$ cat src/rtl/riscv_pkg.sv
// Shared RV64 front-end types: data widths, fetch FSM states and the
// buffered fetch entry carried from imem response to decode.
package riscv_pkg;

  localparam int unsigned XLEN = 64;
  localparam int unsigned ILEN = 32;

  typedef enum logic [1:0] {
    BOOT = 2'd0,
    RUN  = 2'd1,
    HALT = 2'd2
  } fetch_state_e;

  typedef struct packed {
    logic [XLEN-1:0] pc;
    logic [ILEN-1:0] instr;
  } fetch_entry_t;

  // Clear the two low address bits to form a word-aligned PC.
  function automatic logic [XLEN-1:0] word_align(input logic [XLEN-1:0] addr);
    return addr & ~XLEN'(3);
  endfunction

endpackage

$ cat src/rtl/fetch_fifo.sv
// Synchronous FIFO of fetch entries with flush.
// Ports:
//   clk, rst        clock, synchronous active-high reset
//   flush           empties the FIFO (wins over push/pop)
//   push, push_data write an entry (accepted when not full or popping)
//   pop             remove head entry (ignored when empty)
//   head            current head entry (register read, zero after reset)
//   empty, count    occupancy status
module fetch_fifo
  import riscv_pkg::*;
#(
  parameter int unsigned DEPTH = 2,
  parameter int unsigned CW    = $clog2(DEPTH + 1)
) (
  input  logic          clk,
  input  logic          rst,
  input  logic          flush,
  input  logic          push,
  input  fetch_entry_t  push_data,
  input  logic          pop,
  output fetch_entry_t  head,
  output logic          empty,
  output logic [CW-1:0] count
);

  localparam int unsigned PW = $clog2(DEPTH);

  fetch_entry_t  mem [DEPTH];
  logic [PW-1:0] rd_ptr;
  logic [PW-1:0] wr_ptr;
  logic          do_push;
  logic          do_pop;

  assign empty   = (count == '0);
  assign do_pop  = pop && !empty;
  // A push at full is legal only when the head leaves in the same cycle.
  assign do_push = push && ((count != CW'(DEPTH)) || do_pop);
  assign head    = mem[rd_ptr];

  // Pointers and occupancy.
  always_ff @(posedge clk) begin
    if (rst || flush) begin
      rd_ptr <= '0;
      wr_ptr <= '0;
      count  <= '0;
    end else begin
      if (do_push) wr_ptr <= wr_ptr + PW'(1);
      if (do_pop)  rd_ptr <= rd_ptr + PW'(1);
      count <= count + CW'(do_push) - CW'(do_pop);
    end
  end

  // Storage; cleared on reset so the head reads zero out of reset.
  always_ff @(posedge clk) begin
    if (rst) begin
      for (int i = 0; i < int'(DEPTH); i++) mem[i] <= '0;
    end else if (do_push && !flush) begin
      mem[wr_ptr] <= push_data;
    end
  end

endmodule

$ cat src/rtl/fetch_unit.sv
// RV64 instruction fetch stage. Owns the fetch PC, issues in-order word
// requests to imem, buffers returned words with their PCs and presents them
// to decode. Redirects flush the buffer and discard in-flight responses.
// Optional macro FETCH_ALIGN_CHECK_EN: a misaligned redirect raises a sticky
// fetch_fault_o and halts fetch until an aligned redirect.
// Ports:
//   clk_i, rst_i                 clock, synchronous active-high reset
//   imem_req_valid/ready/addr    request channel (addr = fetch PC)
//   imem_rsp_valid/data          in-order responses, always accepted
//   redirect_i, redirect_pc_i    branch/jump redirect
//   instr_valid/ready, instr_o, instr_pc_o   decode handoff
//   fetch_fault_o                misaligned redirect fault
module fetch_unit
  import riscv_pkg::*;
#(
  parameter logic [XLEN-1:0] RESET_PC        = 64'h0000_0000_8000_0000,
  parameter int unsigned     FIFO_DEPTH      = 2,
  parameter int unsigned     MAX_OUTSTANDING = 2
) (
  input  logic            clk_i,
  input  logic            rst_i,
  output logic            imem_req_valid_o,
  input  logic            imem_req_ready_i,
  output logic [XLEN-1:0] imem_req_addr_o,
  input  logic            imem_rsp_valid_i,
  input  logic [ILEN-1:0] imem_rsp_data_i,
  input  logic            redirect_i,
  input  logic [XLEN-1:0] redirect_pc_i,
  output logic            instr_valid_o,
  input  logic            instr_ready_i,
  output logic [ILEN-1:0] instr_o,
  output logic [XLEN-1:0] instr_pc_o,
  output logic            fetch_fault_o
);

  localparam int unsigned OW = $clog2(MAX_OUTSTANDING + 1);
  localparam int unsigned CW = $clog2(FIFO_DEPTH + 1);

  fetch_state_e    state_q, state_d;
  logic [XLEN-1:0] fetch_pc_q, fetch_pc_d;
  logic [XLEN-1:0] rsp_pc_q, rsp_pc_d;
  logic [OW-1:0]   out_q, out_d;
  logic [OW-1:0]   drop_q, drop_d;
  logic [OW-1:0]   out_net;
  logic            fault_q, fault_d;
  logic            bad_pc;
  logic            rsp_live;
  logic            credit_ok;
  logic            push;
  logic            flush;
  fetch_entry_t    push_data;
  fetch_entry_t    head;
  logic            fifo_empty;
  logic [CW-1:0]   fifo_count;

  assign imem_req_addr_o = fetch_pc_q;
  assign fetch_fault_o   = fault_q;
  assign instr_valid_o   = !fifo_empty;
  assign instr_o         = head.instr;
  assign instr_pc_o      = head.pc;
  assign push_data       = '{pc: rsp_pc_q, instr: imem_rsp_data_i};

  // Live (non-dropped) requests plus buffered entries must fit the FIFO.
  assign credit_ok = (32'(out_q) - 32'(drop_q) + 32'(fifo_count)) < FIFO_DEPTH;
  // Stray responses with nothing outstanding are ignored.
  assign rsp_live  = imem_rsp_valid_i && (out_q != '0);
  assign out_net   = out_q - OW'(rsp_live);

  // State registers.
  always_ff @(posedge clk_i) begin
    if (rst_i) begin
      state_q    <= BOOT;
      fetch_pc_q <= RESET_PC;
      rsp_pc_q   <= RESET_PC;
      out_q      <= '0;
      drop_q     <= '0;
      fault_q    <= 1'b0;
    end else begin
      state_q    <= state_d;
      fetch_pc_q <= fetch_pc_d;
      rsp_pc_q   <= rsp_pc_d;
      out_q      <= out_d;
      drop_q     <= drop_d;
      fault_q    <= fault_d;
    end
  end

  // Next state, issue, response accounting and redirect handling.
  always_comb begin
    state_d          = state_q;
    fetch_pc_d       = fetch_pc_q;
    rsp_pc_d         = rsp_pc_q;
    out_d            = out_q;
    drop_d           = drop_q;
    fault_d          = fault_q;
    push             = 1'b0;
    flush            = 1'b0;
    bad_pc           = 1'b0;
    imem_req_valid_o = 1'b0;

`ifdef FETCH_ALIGN_CHECK_EN
    bad_pc = redirect_pc_i[1:0] != 2'b00;
`endif

    case (state_q)
      BOOT:    state_d = RUN;
      RUN:     state_d = RUN;
      HALT:    state_d = HALT;
      default: state_d = BOOT;
    endcase

    if (redirect_i) begin
      // Everything still in flight after this cycle's response is stale.
      flush      = 1'b1;
      fetch_pc_d = word_align(redirect_pc_i);
      rsp_pc_d   = word_align(redirect_pc_i);
      out_d      = out_net;
      drop_d     = out_net;
      state_d    = bad_pc ? HALT : RUN;
      fault_d    = bad_pc;
    end else begin
      imem_req_valid_o = (state_q == RUN) && (out_q < OW'(MAX_OUTSTANDING)) && credit_ok;
      out_d = out_net + OW'(imem_req_valid_o && imem_req_ready_i);
      if (imem_req_valid_o && imem_req_ready_i) fetch_pc_d = fetch_pc_q + XLEN'(4);
      if (rsp_live) begin
        if (drop_q != '0) begin
          drop_d = drop_q - OW'(1);
        end else begin
          push     = 1'b1;
          rsp_pc_d = rsp_pc_q + XLEN'(4);
        end
      end
    end
  end

  fetch_fifo #(
    .DEPTH (FIFO_DEPTH),
    .CW    (CW)
  ) u_fifo (
    .clk       (clk_i),
    .rst       (rst_i),
    .flush     (flush),
    .push      (push),
    .push_data (push_data),
    .pop       (instr_valid_o && instr_ready_i),
    .head      (head),
    .empty     (fifo_empty),
    .count     (fifo_count)
  );

endmodule

$ cat config.mk
export PLATFORM = asap7
export DESIGN_NAME = fetch_unit
export DESIGN_NICKNAME = d
export VERILOG_FILES = /design/src/rtl/riscv_pkg.sv /design/src/rtl/fetch_fifo.sv /design/src/rtl/fetch_unit.sv
export SDC_FILE = /design/constraint.sdc
export NUM_CORES = 1
export LEC_CHECK = 0
export ABC_AREA = 1
export BUFFER_PORTS_ARGS = -buffer_cell BUFx4_ASAP7_75t_R
export CAP_MARGIN = 20
export CORE_ASPECT_RATIO = 1.2
export CORE_MARGIN = 1.2
export CORE_UTILIZATION = 40
export CORNER = TC
export DETAILED_ROUTE_END_ITERATION = 10
export GPL_TIMING_DRIVEN = 0
export SLEW_MARGIN = 10
export SYNTH_ARGS = -nofsm -noshare
export SYNTH_HDL_FRONTEND = slang
export SYNTH_HIERARCHICAL = 1
export SYNTH_MINIMUM_KEEP_SIZE = 0
export SYNTH_SLANG_ARGS = --single-unit
$ cat constraint.sdc
# times in ps, capacitances in fF
create_clock -name clk_i -period 1100 [get_ports clk_i]
set_input_delay 165 -clock clk_i [delete_from_list [all_inputs] [get_ports clk_i]]
set_output_delay 165 -clock clk_i [all_outputs]
set_load 1 [all_outputs]
Word level (Yosys, flattened, before mapping):

Memories as Yosys holds them, arrays and structs flattened. A register that Yosys moved wholly into a read port is not among the register bits.
Index checks and enable logic that the tools add are counted.

* word-level logic and storage cells: 81
* memories kept: 1
* bits in registers: 138
* output and inout port bits: 163
* RAM bits: 192

Memories
* u_fifo.mem: words 2, width 96, read ports 1, clocked after memory_dff 1, wr ports 2, line fetch_fifo.sv:28 `fetch_entry_t mem [DEPTH];`

* multiplexer cells: 26
* $add $sub $neg: 11
* magnitude comparators: 2
* reductions and logical operators: 25
* eq/ne operators: 4
* bitwise logic cells: 1

Operators with widths (number)
* 64-bit 2-to-1 mux: 5
* 64-bit by 3-bit adder with 64-bit output, second input constant: 2
* 96-bit 2-to-1 mux: 1
* 96-bit OR reduction: 1
* 32-bit by 2-bit less-than comparator with 1-bit output, second input constant: 1
* 1-bit 2-to-1 mux: 15
* 2-bit nonzero test: 5
* 1-bit logical AND: 8
* 2-bit 2-to-1 mux: 4
* 2-bit AND reduction: 3
* 2-bit by 1-bit adder with 2-bit output: 2
* 3-bit by 3-bit adder with 4-bit output: 1
* 2-bit zero test: 2
* 2-bit != test, second input constant: 2
* 2-bit one-hot mux with 2 select lines: 1
* 2-bit OR reduction: 2
* 2-bit by 1-bit subtractor with 2-bit output: 2
* 2-bit by 2-bit subtractor with 3-bit output: 1
* 1-bit adder, second input constant: 2
* 2-bit by 1-bit == test with 1-bit output, second input constant: 1
* 2-bit == test, second input constant: 1
* 1-bit zero test: 2
* 1-bit logical OR: 2
* 2-bit less-than comparator, second input constant: 1
* other kinds (2): 2

Depth between registers and ports, before layout:

Gate-level depths: netlist (run 1).

* depth in word-level cells: 12
* mapped depth: 12
* mapped depth without buffers: 10

Modules after synthesis:

Netlist (run 1), hierarchy kept.

Modules (own cells, without submodules)
* fetch_unit: cells an instance 1519, times used 1, area an instance 166.795 µm², sequential area each 37.908 µm²
* fetch_fifo: cells an instance 871, times used 1, area an instance 119.279 µm², sequential area each 57.445 µm²

Least setup slack after synthesis (run 1):

Ideal clock, no wire load.

* path kind: input port to flip-flop
* start point: input redirect_i
* end point: memory u_fifo/mem[0][46] (netlist bit)
* data required time: 1080.2 ps
* arrival: 482.5 ps
* slack: 597.7 ps
* library setup time: 19.8 ps
* path buffers: 4
* stages: 10
* cell sequence: BUFx2 > INVx1 > AND2x2 > BUFx3 > INVx1 > AOI21x1 > NAND2x2 > BUFx3 > BUFx2 > OAI22x1

RTL lines
* start: declaration: line fetch_unit.sv:27 `input logic redirect_i,`
* end: declaration: line fetch_fifo.sv:28

Final worst setup path (run 1):

* start point: input redirect_i
* end point: output imem_req_valid_o

* word-level cells in the longest chain between the ends: 1

Ends and longest elaborated chain
* 1-bit 2-to-1 mux: line fetch_unit.sv:112 `if (redirect_i) begin`
* end: declaration: line fetch_unit.sv:22 `output logic imem_req_valid_o,`

No other way between the ends.

==> results of run 1 <==
[final timing paths]
kind                                      to  depth (start not counted)
min          u_fifo/mem[0][86]$_SDFFCE_PN0P_                          1
max                         imem_req_valid_o                          6
min reg2reg  u_fifo/mem[0][86]$_SDFFCE_PN0P_                          1
max reg2reg  u_fifo/mem[0][66]$_SDFFCE_PN0P_                         12
[cell usage in the layout, fill, tap and decap left out, drive strengths merged]
cell	n
OR3	13
FA	1
CKINVDC	2
OAI21	61
AND2	86
AND3	18
NOR3	11
OA211	4
OR4	5
AOI22	1
OA21	35
AND5	1
OR2	1
INV	390
TIELO	5
DFFHQN	327
XOR2	43
AO221	1
AND4	10
OAI22	192
BUF	405
NAND3	36
AOI21	216
AO21	144
NAND2	308
XNOR2	1
NOR2	372
[layout make-up]
class	instances	area, um^2
Tap cell	214	6.24
Tie cell	5	0.219
Buffer	117	9.62
Inverter	385	17.0
Multi-Input combinational cell	1560	164
Timing Repair Buffer	259	26.4
Sequential cell	327	95.4
Clock inverter	7	1.17
Fill cell	3761	375
Clock buffer	29	8.43
[routing by layer]
metal	track usage, %	up-vias
M7	0	-
M6	0	0
M5	1.97	2
M4	2.17	157
M3	23.4	1086
M2	24.4	11548
M1	-	8207
[registers in the layout, indices dropped and copies added, names as in the netlist, named ones only]
name and cells:
u_fifo/mem 192, imem_req_addr_o 62, rsp_pc_q 62, drop_q 2, out_q 2, state_q 2, u_fifo/count 2, u_fifo/rd_ptr 1
u_fifo/wr_ptr 1
[stage by stage]
step,power (mW),cells,hold slack (ps),setup slack (ps),instance area [um^2]
global placement,0.493,2867,50.9,488,319
detailed placement,0.493,2867,51.2,485,319
finish,0.784,2903,50.6,550,329
global route,0.802,2903,52.0,531,329
CTS,0.788,2903,51.1,547,329
floorplan,0.461,2394,49.9,598,286
[cells in the mapped netlist, drive strengths merged]
library cell and n:
XOR2 43, OA21 35, TIELO 1, NAND3 36, BUF 117, XNOR2 1, AND2 86, AND5 1
OAI21 61, OR2 1, AOI22 1, OA211 4, NOR2 372, NAND2 308, FA 1, AND4 10
OAI22 192, OR4 5, INV 385, DFFHQN 327, OR3 13, AO221 1, AND3 18, NOR3 11
AOI21 216, AO21 144
[where the power goes]
part           switching [mW]  internal [mW]  total, mW
registers              0.0122          0.363      0.375
logic                  0.0635         0.0430      0.107
clock network           0.136          0.167      0.303
[logic make-up (layout without fill, tap and decap cells)]
family	after synthesis	count (layout)
simple gates	861	861
xor+xnor	44	44
compound gates	654	654
flops	327	327
fa+ha+maj	1	1
other cells	1	5
buf+inv	502	797
[critical path, delay by kind of cell]
family / cells / cell delay (ps)
simple gates: 1 / 28
buf+inv: 5 / 189
==> metrics.txt, run 1 <==
min-delay src u_fifo/mem[0][86]$_SDFFCE_PN0P_; crit start category primary input; Netlist cell types 33; Root Driver BUFx8; Worst path slowest cell BUFx2; final slew viol count 0; Routed wire per std cell about 2.7 um; TNS Setup 0 ps; post-synth top area share 33.3%; antenna viol nets, final 0; crit path launch redirect_i; DR iter-0 viols around 270; f_max approximately 1800 MHz; M2 WL 3030 um; die area around 850 um^2; clock slew at reported path FFs between 15 and 20 ps; Crit Path Category in2out; GRT overflow 0; slew margin rel. roughly 60%; main combinational cell family by area after synthesis simple AND/OR/NAND/NOR gates; die height about 32 um; Core Area approximately 700 um^2; Initial Util between 40% and 50%; GRT Util Overall a little over a tenth; critical path peak fanout 10; peak supply drop approximately 0.0013 V; WP data required ~940 ps; drt via density 7.23; sequential-to-total area share from yosys stat about a third; leakage approximately 290 nW; run status complete, no violations; hold_buf cts 0; total CTS buffers 20; Longest Clk Path Bufs 3; simple-gate share of the synthesized area ~28%; Pwr Density 2390 nW/um^2; post-CTS setup buffer count 0; unrepaired setup endpoints after global routing false; # DRC 0; Max H-tree Level 1; I/O pin cnt roughly 270; Yosys top cell by area DFFHQNx1; Syn Area/Cell 0.120 um^2; first-pass GRT wire length approximately 11000 um; Min Clock Period, post-route 550 ps; largest net degree at the start of global routing 25; CTS resizes 0; Worst Tran Pin Value roughly 120 ps; Total Wirelength a little under 8000 um; most frequent cell on the critical path BUFx2; final core utilization between 40% and 50%; worst skew pair latency between 90 and 100 ps; First-pass DRT Iterations 3; Crit. End Element primary output; Antenna diodes 0; clock skew between 9 and 10 ps; Adder-Cell Fraction of Synth Area 0.0714%; vias in the first global route 19434; r2r startpoint out_q[1]$_SDFF_PP0_; Final #Nets 2778; post-synthesis cell count about 2400; maxcap violations 0; HP Class reg2reg; mapped cell area between 200 and 300 um^2; final hold vios 0; CP max stage delay roughly 53 ps; synthesized flop and latch total between 300 and 400; GP Congestion approximately 0.61; Buffers on Ports between 200 and 300; Warnings, synthesis 33; M4 WL approximately 630 um; Die W 26.8 um; share of cells above drive strength 1 roughly 22%; area grow syn2layout 14.8%; R2R setup slack 577 ps; fin crit share 50.0%; DR vias 21000; Arr. time, crit path just under 400 ps; setup violators final 0; CTS tree built; WL M3 roughly 3900 um; xor/xnor share of the synthesized area ~2.5%; num rows 107; crit-path cells BUFx4, BUFx2, BUFx2, BUFx2, NOR2x1, BUFx4; Synth area leaders DFFHQNx1, NOR2x1, OAI22x1, NAND2x1, AOI21x1; synthesized-area fraction occupied by ao, oa, aoi and oai cells a little over a quarter; Post-DP HPWL 6430 um; clk sinks 327
No activity file was read; power rests on OpenSTA's default activity.
==> inputs of run 2 (changes only) <==
==> constraint.sdc (replaced) <==
# times in ps, capacitances in fF
create_clock -name clk_i -period 517 [get_ports clk_i]
set_input_delay 77.55 -clock clk_i [delete_from_list [all_inputs] [get_ports clk_i]]
set_output_delay 77.55 -clock clk_i [all_outputs]
set_load 1 [all_outputs]
==> metrics.txt, run 2 (synthesis results as in run 1) <==
total CTS buffers 20; clk sinks 327; Crit Path Category reg2reg; Antenna diodes 0; unrepaired setup endpoints after global routing false; min-delay src imem_rsp_data_i[26]; HP Class in2reg; Final Non-Filler Cells a little under 3000; run status complete, no violations; WP data required 597 ps; die height approximately 32 um; Top delay family on crit path simple AND/OR/NAND/NOR gates; Worst path slowest cell DFFHQNx1; commonest non-fill, non-tap cell in the layout INVx1; # DRC 0; commonest cells after routing, fill and taps aside INVx1, NOR2x1, DFFHQNx1; Routed wire per std cell ~2.7 um; Inst Count DP 2867; Layout fillers around 3800; f_max 2030 MHz; Largest Register u_fifo/mem; fin crit share between 90 and 100%; setup violators final 0; maxcap violations 0; DR iter-0 viols between 200 and 300; first-pass GRT wire length 11500 um; crit start category flip-flop; final hold vios 0; Reg2Reg Depth 12; GRT Util Overall a little over a tenth; r2r startpoint out_q[1]$_SDFF_PP0_; post-CTS setup buffer count 0; worst skew pair latency just over 90 ps; area grow syn2layout 14.9%; GP Congestion 0.605; Arr. time, crit path approximately 570 ps; final slew viol count 0; I/O pin cnt about 270; Hold Path Stages 3; R2R setup slack between 20 and 25 ps; drt via density around 7.2; Post-DP HPWL 6430 um; share of cells above drive strength 1 around 22%; Core Area around 700 um^2; post-place instance area between 300 and 400 um^2; Hold EP u_fifo/mem[0][26]$_SDFFCE_PN0P_; clock skew 10.1 ps; largest net degree at the start of global routing 25; Root Driver BUFx8; clock slew at reported path FFs roughly 20 ps; antenna viol nets, final 0; DR vias around 21000; crit-path cells NAND2x1, NAND2x1, NOR2x2, AND2x2, BUFx3, INVx1, AOI21x1, NAND2x2, NAND2x2, BUFx3, BUFx6f, OAI22x1; leakage between 200 and 300 nW; switch share between 20% and 30%; vias in the first global route between 15000 and 20000; Crit. End Element flip-flop; die area ~850 um^2; Pwr Density approximately 5100 nW/um^2; num rows 107; Comb power frac between 10% and 20%; Pint between 1 and 1.5 mW; CP max stage delay about 70 ps; final core utilization a little under half; Power, Total ~1.7 mW; Die W 26.8 um; peak supply drop around 0.0027 V; Worst Tran Pin Value between 100 and 150 ps; post-layout instance area about 330 um^2; GRT overflow 0; Buf+Inv Stages, Crit Path 4; critical path peak fanout 11; Final #Nets ~2800; max reg flops 192; sequential fraction of design power between 40% and 50%; clock share of power between 30% and 40%; Max H-tree Level 1; Buffers on Ports between 200 and 300; CTS tree built; Initial Util between 40% and 50%; Min Clock Period, post-route just under 500 ps; slew margin rel. between 60% and 70%; Longest Clk Path Bufs 3; First-pass DRT Iterations 4; Sw Pwr approximately 450 uW; Total Wirelength between 7000 and 8000 um; RR Endpoint u_fifo/mem[0][66]$_SDFFCE_PN0P_
==> run 2: layout make-up <==
| class | count | area, um^2 | area share, % |
|---|---|---|---|
| tap | 214 | 6.24 | 1.90 |
| clock buffer | 29 | 8.43 | 2.56 |
| inverter | 385 | 17.0 | 5.17 |
| buffer | 117 | 9.62 | 2.93 |
| timing repair buffer | 259 | 26.4 | 8.04 |
| multi-input combinational | 1560 | 164 | 50.0 |
| tie | 5 | 0.219 | 0.0666 |
| clock inverter | 7 | 1.17 | 0.355 |
| sequential | 327 | 95.4 | 29.0 |
==> run 2: worst max-delay path by stage <==
stage,start,to,slack [ps],depth (start not counted)
floorplan,out_q[1]$_SDFF_PP0_,u_fifo/mem[0][46]$_SDFFCE_PN0P_,93,11
global placement,redirect_i,u_fifo/mem[0][66]$_SDFFCE_PN0P_,-7,12
detailed placement,redirect_i,u_fifo/mem[0][68]$_SDFFCE_PN0P_,-10,12
CTS,out_q[1]$_SDFF_PP0_,u_fifo/mem[0][66]$_SDFFCE_PN0P_,17,12
global route,out_q[0]$_SDFF_PP0_,u_fifo/mem[0][66]$_SDFFCE_PN0P_,3,12
finish,out_q[1]$_SDFF_PP0_,u_fifo/mem[0][66]$_SDFFCE_PN0P_,24,12
==> run 2: repair_timing <==
item / 4_1_cts / 5_1_grt
pin swaps: 0 / 1
hold endpoints to repair: 0 / 0
resized for setup: 1 / 0
endpoints found under the setup margin: 43 / 11
hold buffers: 0 / 0
==> run 2: routing by layer <==
layer | global-route usage, % | vias up | share of wire [%] | wire [um]
M7 | 0 | - | 0 | 0
M3 | 23.4 | 1081 | 50 | 3940
M4 | 2.17 | 159 | 8.0 | 629
M5 | 1.97 | 2 | 2.9 | 224
M6 | 0 | 0 | 0 | 0
M2 | 24.4 | 11544 | 39 | 3030
M1 | - | 8207 | - | -
==> run 2: power groups by stage <==
stage	Combinational [mW]	Clock, mW	Sequential, mW
after floorplan	0.161	0	0.819
after global placement	0.226	0	0.823
after detailed placement	0.227	0	0.823
after CTS	0.228	0.651	0.798
after global routing	0.237	0.673	0.796
final	0.227	0.644	0.797
==> run 2: worst reg2reg max path: cells and delay by family (launching register included) <==
| kind | cells | stage delay, ps |
|---|---|---|
| simple gates | 6 | 205 |
| buf+inv | 4 | 149 |
| flops | 1 | 72 |
| compound gates | 2 | 54 |
==> run 2: metrics by stage <==
step	setup TNS, ps	setup WS (ps)	hold WS (ps)
6_report	0	23.8	17.0
5_1_grt	0	2.58	8.54
4_1_cts	0	16.9	10.5
3_5_place_dp	-368	-10.1	51.2
3_3_place_gp	-204	-7.23	50.9
2_1_floorplan	0	93.4	49.9
==> inputs of run 3 (changes only) <==
--- a/config.mk
+++ b/config.mk
@@ -8,7 +8,7 @@
 export ABC_AREA = 1
 export BUFFER_PORTS_ARGS = -buffer_cell BUFx4_ASAP7_75t_R
 export CAP_MARGIN = 20
-export CORE_ASPECT_RATIO = 1.2
+export CORE_ASPECT_RATIO = 0.6
 export CORE_MARGIN = 1.2
 export CORE_UTILIZATION = 40
 export CORNER = TC
==> metrics.txt, run 3 (synthesis results as in run 1) <==
Crit. End Element flip-flop; Final Non-Filler Cells around 2900; drt via density 7.54; First-pass DRT Iterations 3; clock slew at reported path FFs 18 ps; Longest Clk Path Bufs 3; crit start category flip-flop; unrepaired setup endpoints after global routing false; Worst Tran Pin Value between 100 and 150 ps; commonest cells after routing, fill and taps aside INVx1, NOR2x1, DFFHQNx1; Routed wire per std cell 2.80 um; Total Wirelength 8050 um; GRT overflow 0; Layout fillers between 3000 and 4000; maxcap violations 0; Die W about 37 um; RR Endpoint u_fifo/mem[0][40]$_SDFFCE_PN0P_; share of cells above drive strength 1 22.3%; Initial Util just over 40%; vias in the first global route 19851; largest net degree at the start of global routing 27; final hold vios 0; Buffers on Ports ~260; final slew viol count 0; commonest non-fill, non-tap cell in the layout INVx1; slew margin rel. approximately three fifths; Inst Count DP approximately 2800; die area between 800 and 900 um^2; # DRC 0; worst skew pair latency roughly 92 ps; run status complete, no violations; Arr. time, crit path ~560 ps; Largest Register u_fifo/mem; Power, Total about 1.6 mW; fin crit share about 93%; TNS Setup 0 ps; DR vias between 20000 and 25000; max reg flops 192; r2r startpoint out_q[1]$_SDFF_PP0_; Final #Nets ~2800; final core utilization 46.1%; total CTS buffers 18; worst hold slack 18.5 ps; Antenna diodes 0; Pwr Density just under 5000 nW/um^2; Register Area between 90 and 100 um^2; post-place instance area about 320 um^2; area grow syn2layout 14.0%; num rows 76; clk sinks ~330; DR iter-0 viols 217; setup violators final 0; Reg2Reg Depth 12; clock skew ~10 ps; antenna viol nets, final 0; HP Class in2reg; R2R setup slack 35 ps; WP data required around 600 ps; I/O pin cnt ~270; GP Congestion between 0.6 and 0.7; Min Clock Period, post-route ~480 ps; Post-DP HPWL between 6000 and 7000 um; leakage 289 nW; CP Capture Point u_fifo/mem[0][40]$_SDFFCE_PN0P_; critical path peak fanout 11; first-pass GRT wire length 11600 um; crit path launch out_q[1]$_SDFF_PP0_; peak supply drop ~0.0026 V; f_max between 2000 and 2500 MHz; pre-CTS WS -23.8 ps; Crit Path Category reg2reg; Core Area slightly above 700 um^2; Root Driver BUFx8; GRT Util Overall 11.0%; CTS tree built; Multi-input gate area between 150 and 200 um^2; post-layout instance area 326 um^2; worst setup margin around 35 ps; Max H-tree Level 1; die height roughly 23 um
run 3: repair_timing:
action | in CTS | in global routing
pin swaps | 0 | 1
gates resized for setup | 1 | 3
hold buffers | 0 | 0
setup endpoints to repair | 80 | 46
setup buffers | 0 | 2
run 3: layout make-up:
type / instances / area share [%]
clock buffer: 25 / 2.07
inverter: 385 / 5.21
tap: 191 / 1.71
multi-input combinational: 1560 / 50.3
sequential: 327 / 29.3
tie: 5 / 0.0671
clock inverter: 5 / 0.224
buffer: 117 / 2.96
timing repair buffer: 261 / 8.16
run 3: worst min path at each step:
stage / start / endpoint / slack, ps / depth (start not counted)
5_1_grt: imem_rsp_data_i[19] / u_fifo/mem[1][19]$_SDFFCE_PN0P_ / 11 / 3
4_1_cts: imem_rsp_data_i[29] / u_fifo/mem[1][29]$_SDFFCE_PN0P_ / 12 / 3
6_report: imem_rsp_data_i[29] / u_fifo/mem[1][29]$_SDFFCE_PN0P_ / 19 / 3
2_1_floorplan: u_fifo/mem[0][36]$_SDFFCE_PN0P_ / u_fifo/mem[0][36]$_SDFFCE_PN0P_ / 50 / 1
3_5_place_dp: u_fifo/mem[0][8]$_SDFFCE_PN0P_ / u_fifo/mem[0][8]$_SDFFCE_PN0P_ / 51 / 1
3_3_place_gp: u_fifo/mem[0][28]$_SDFFCE_PN0P_ / u_fifo/mem[0][28]$_SDFFCE_PN0P_ / 51 / 1
run 3: layer usage:
metal	up-vias	GRT usage, %	wire, um
M1	8202	-	-
M3	1268	20.6	3560
M5	2	1.94	246
M7	-	0	0
M2	11941	28.1	3410
M6	0	0	0
M4	264	3.21	829
run 3: worst max-delay path: stages (launching register included):
cell	delay, ps
DFFHQNx2	75
NAND2x1	32
NAND2x1	22
NOR2x2	19
AND2x2	30
BUFx3	41
INVx1	28
AOI21x1	38
NAND2x2	36
NAND2x2	40
BUFx4f	41
BUFx6f	30
OAI22x1	17
run 3: power breakdown:
part / leakage [nW] / internal, mW / switching [mW] / total, mW
registers: 72.4 / 0.770 / 0.0258 / 0.796
clock network: 11.2 / 0.281 / 0.272 / 0.554
logic: 205 / 0.0916 / 0.135 / 0.227
total: 289 / 1.14 / 0.433 / 1.58
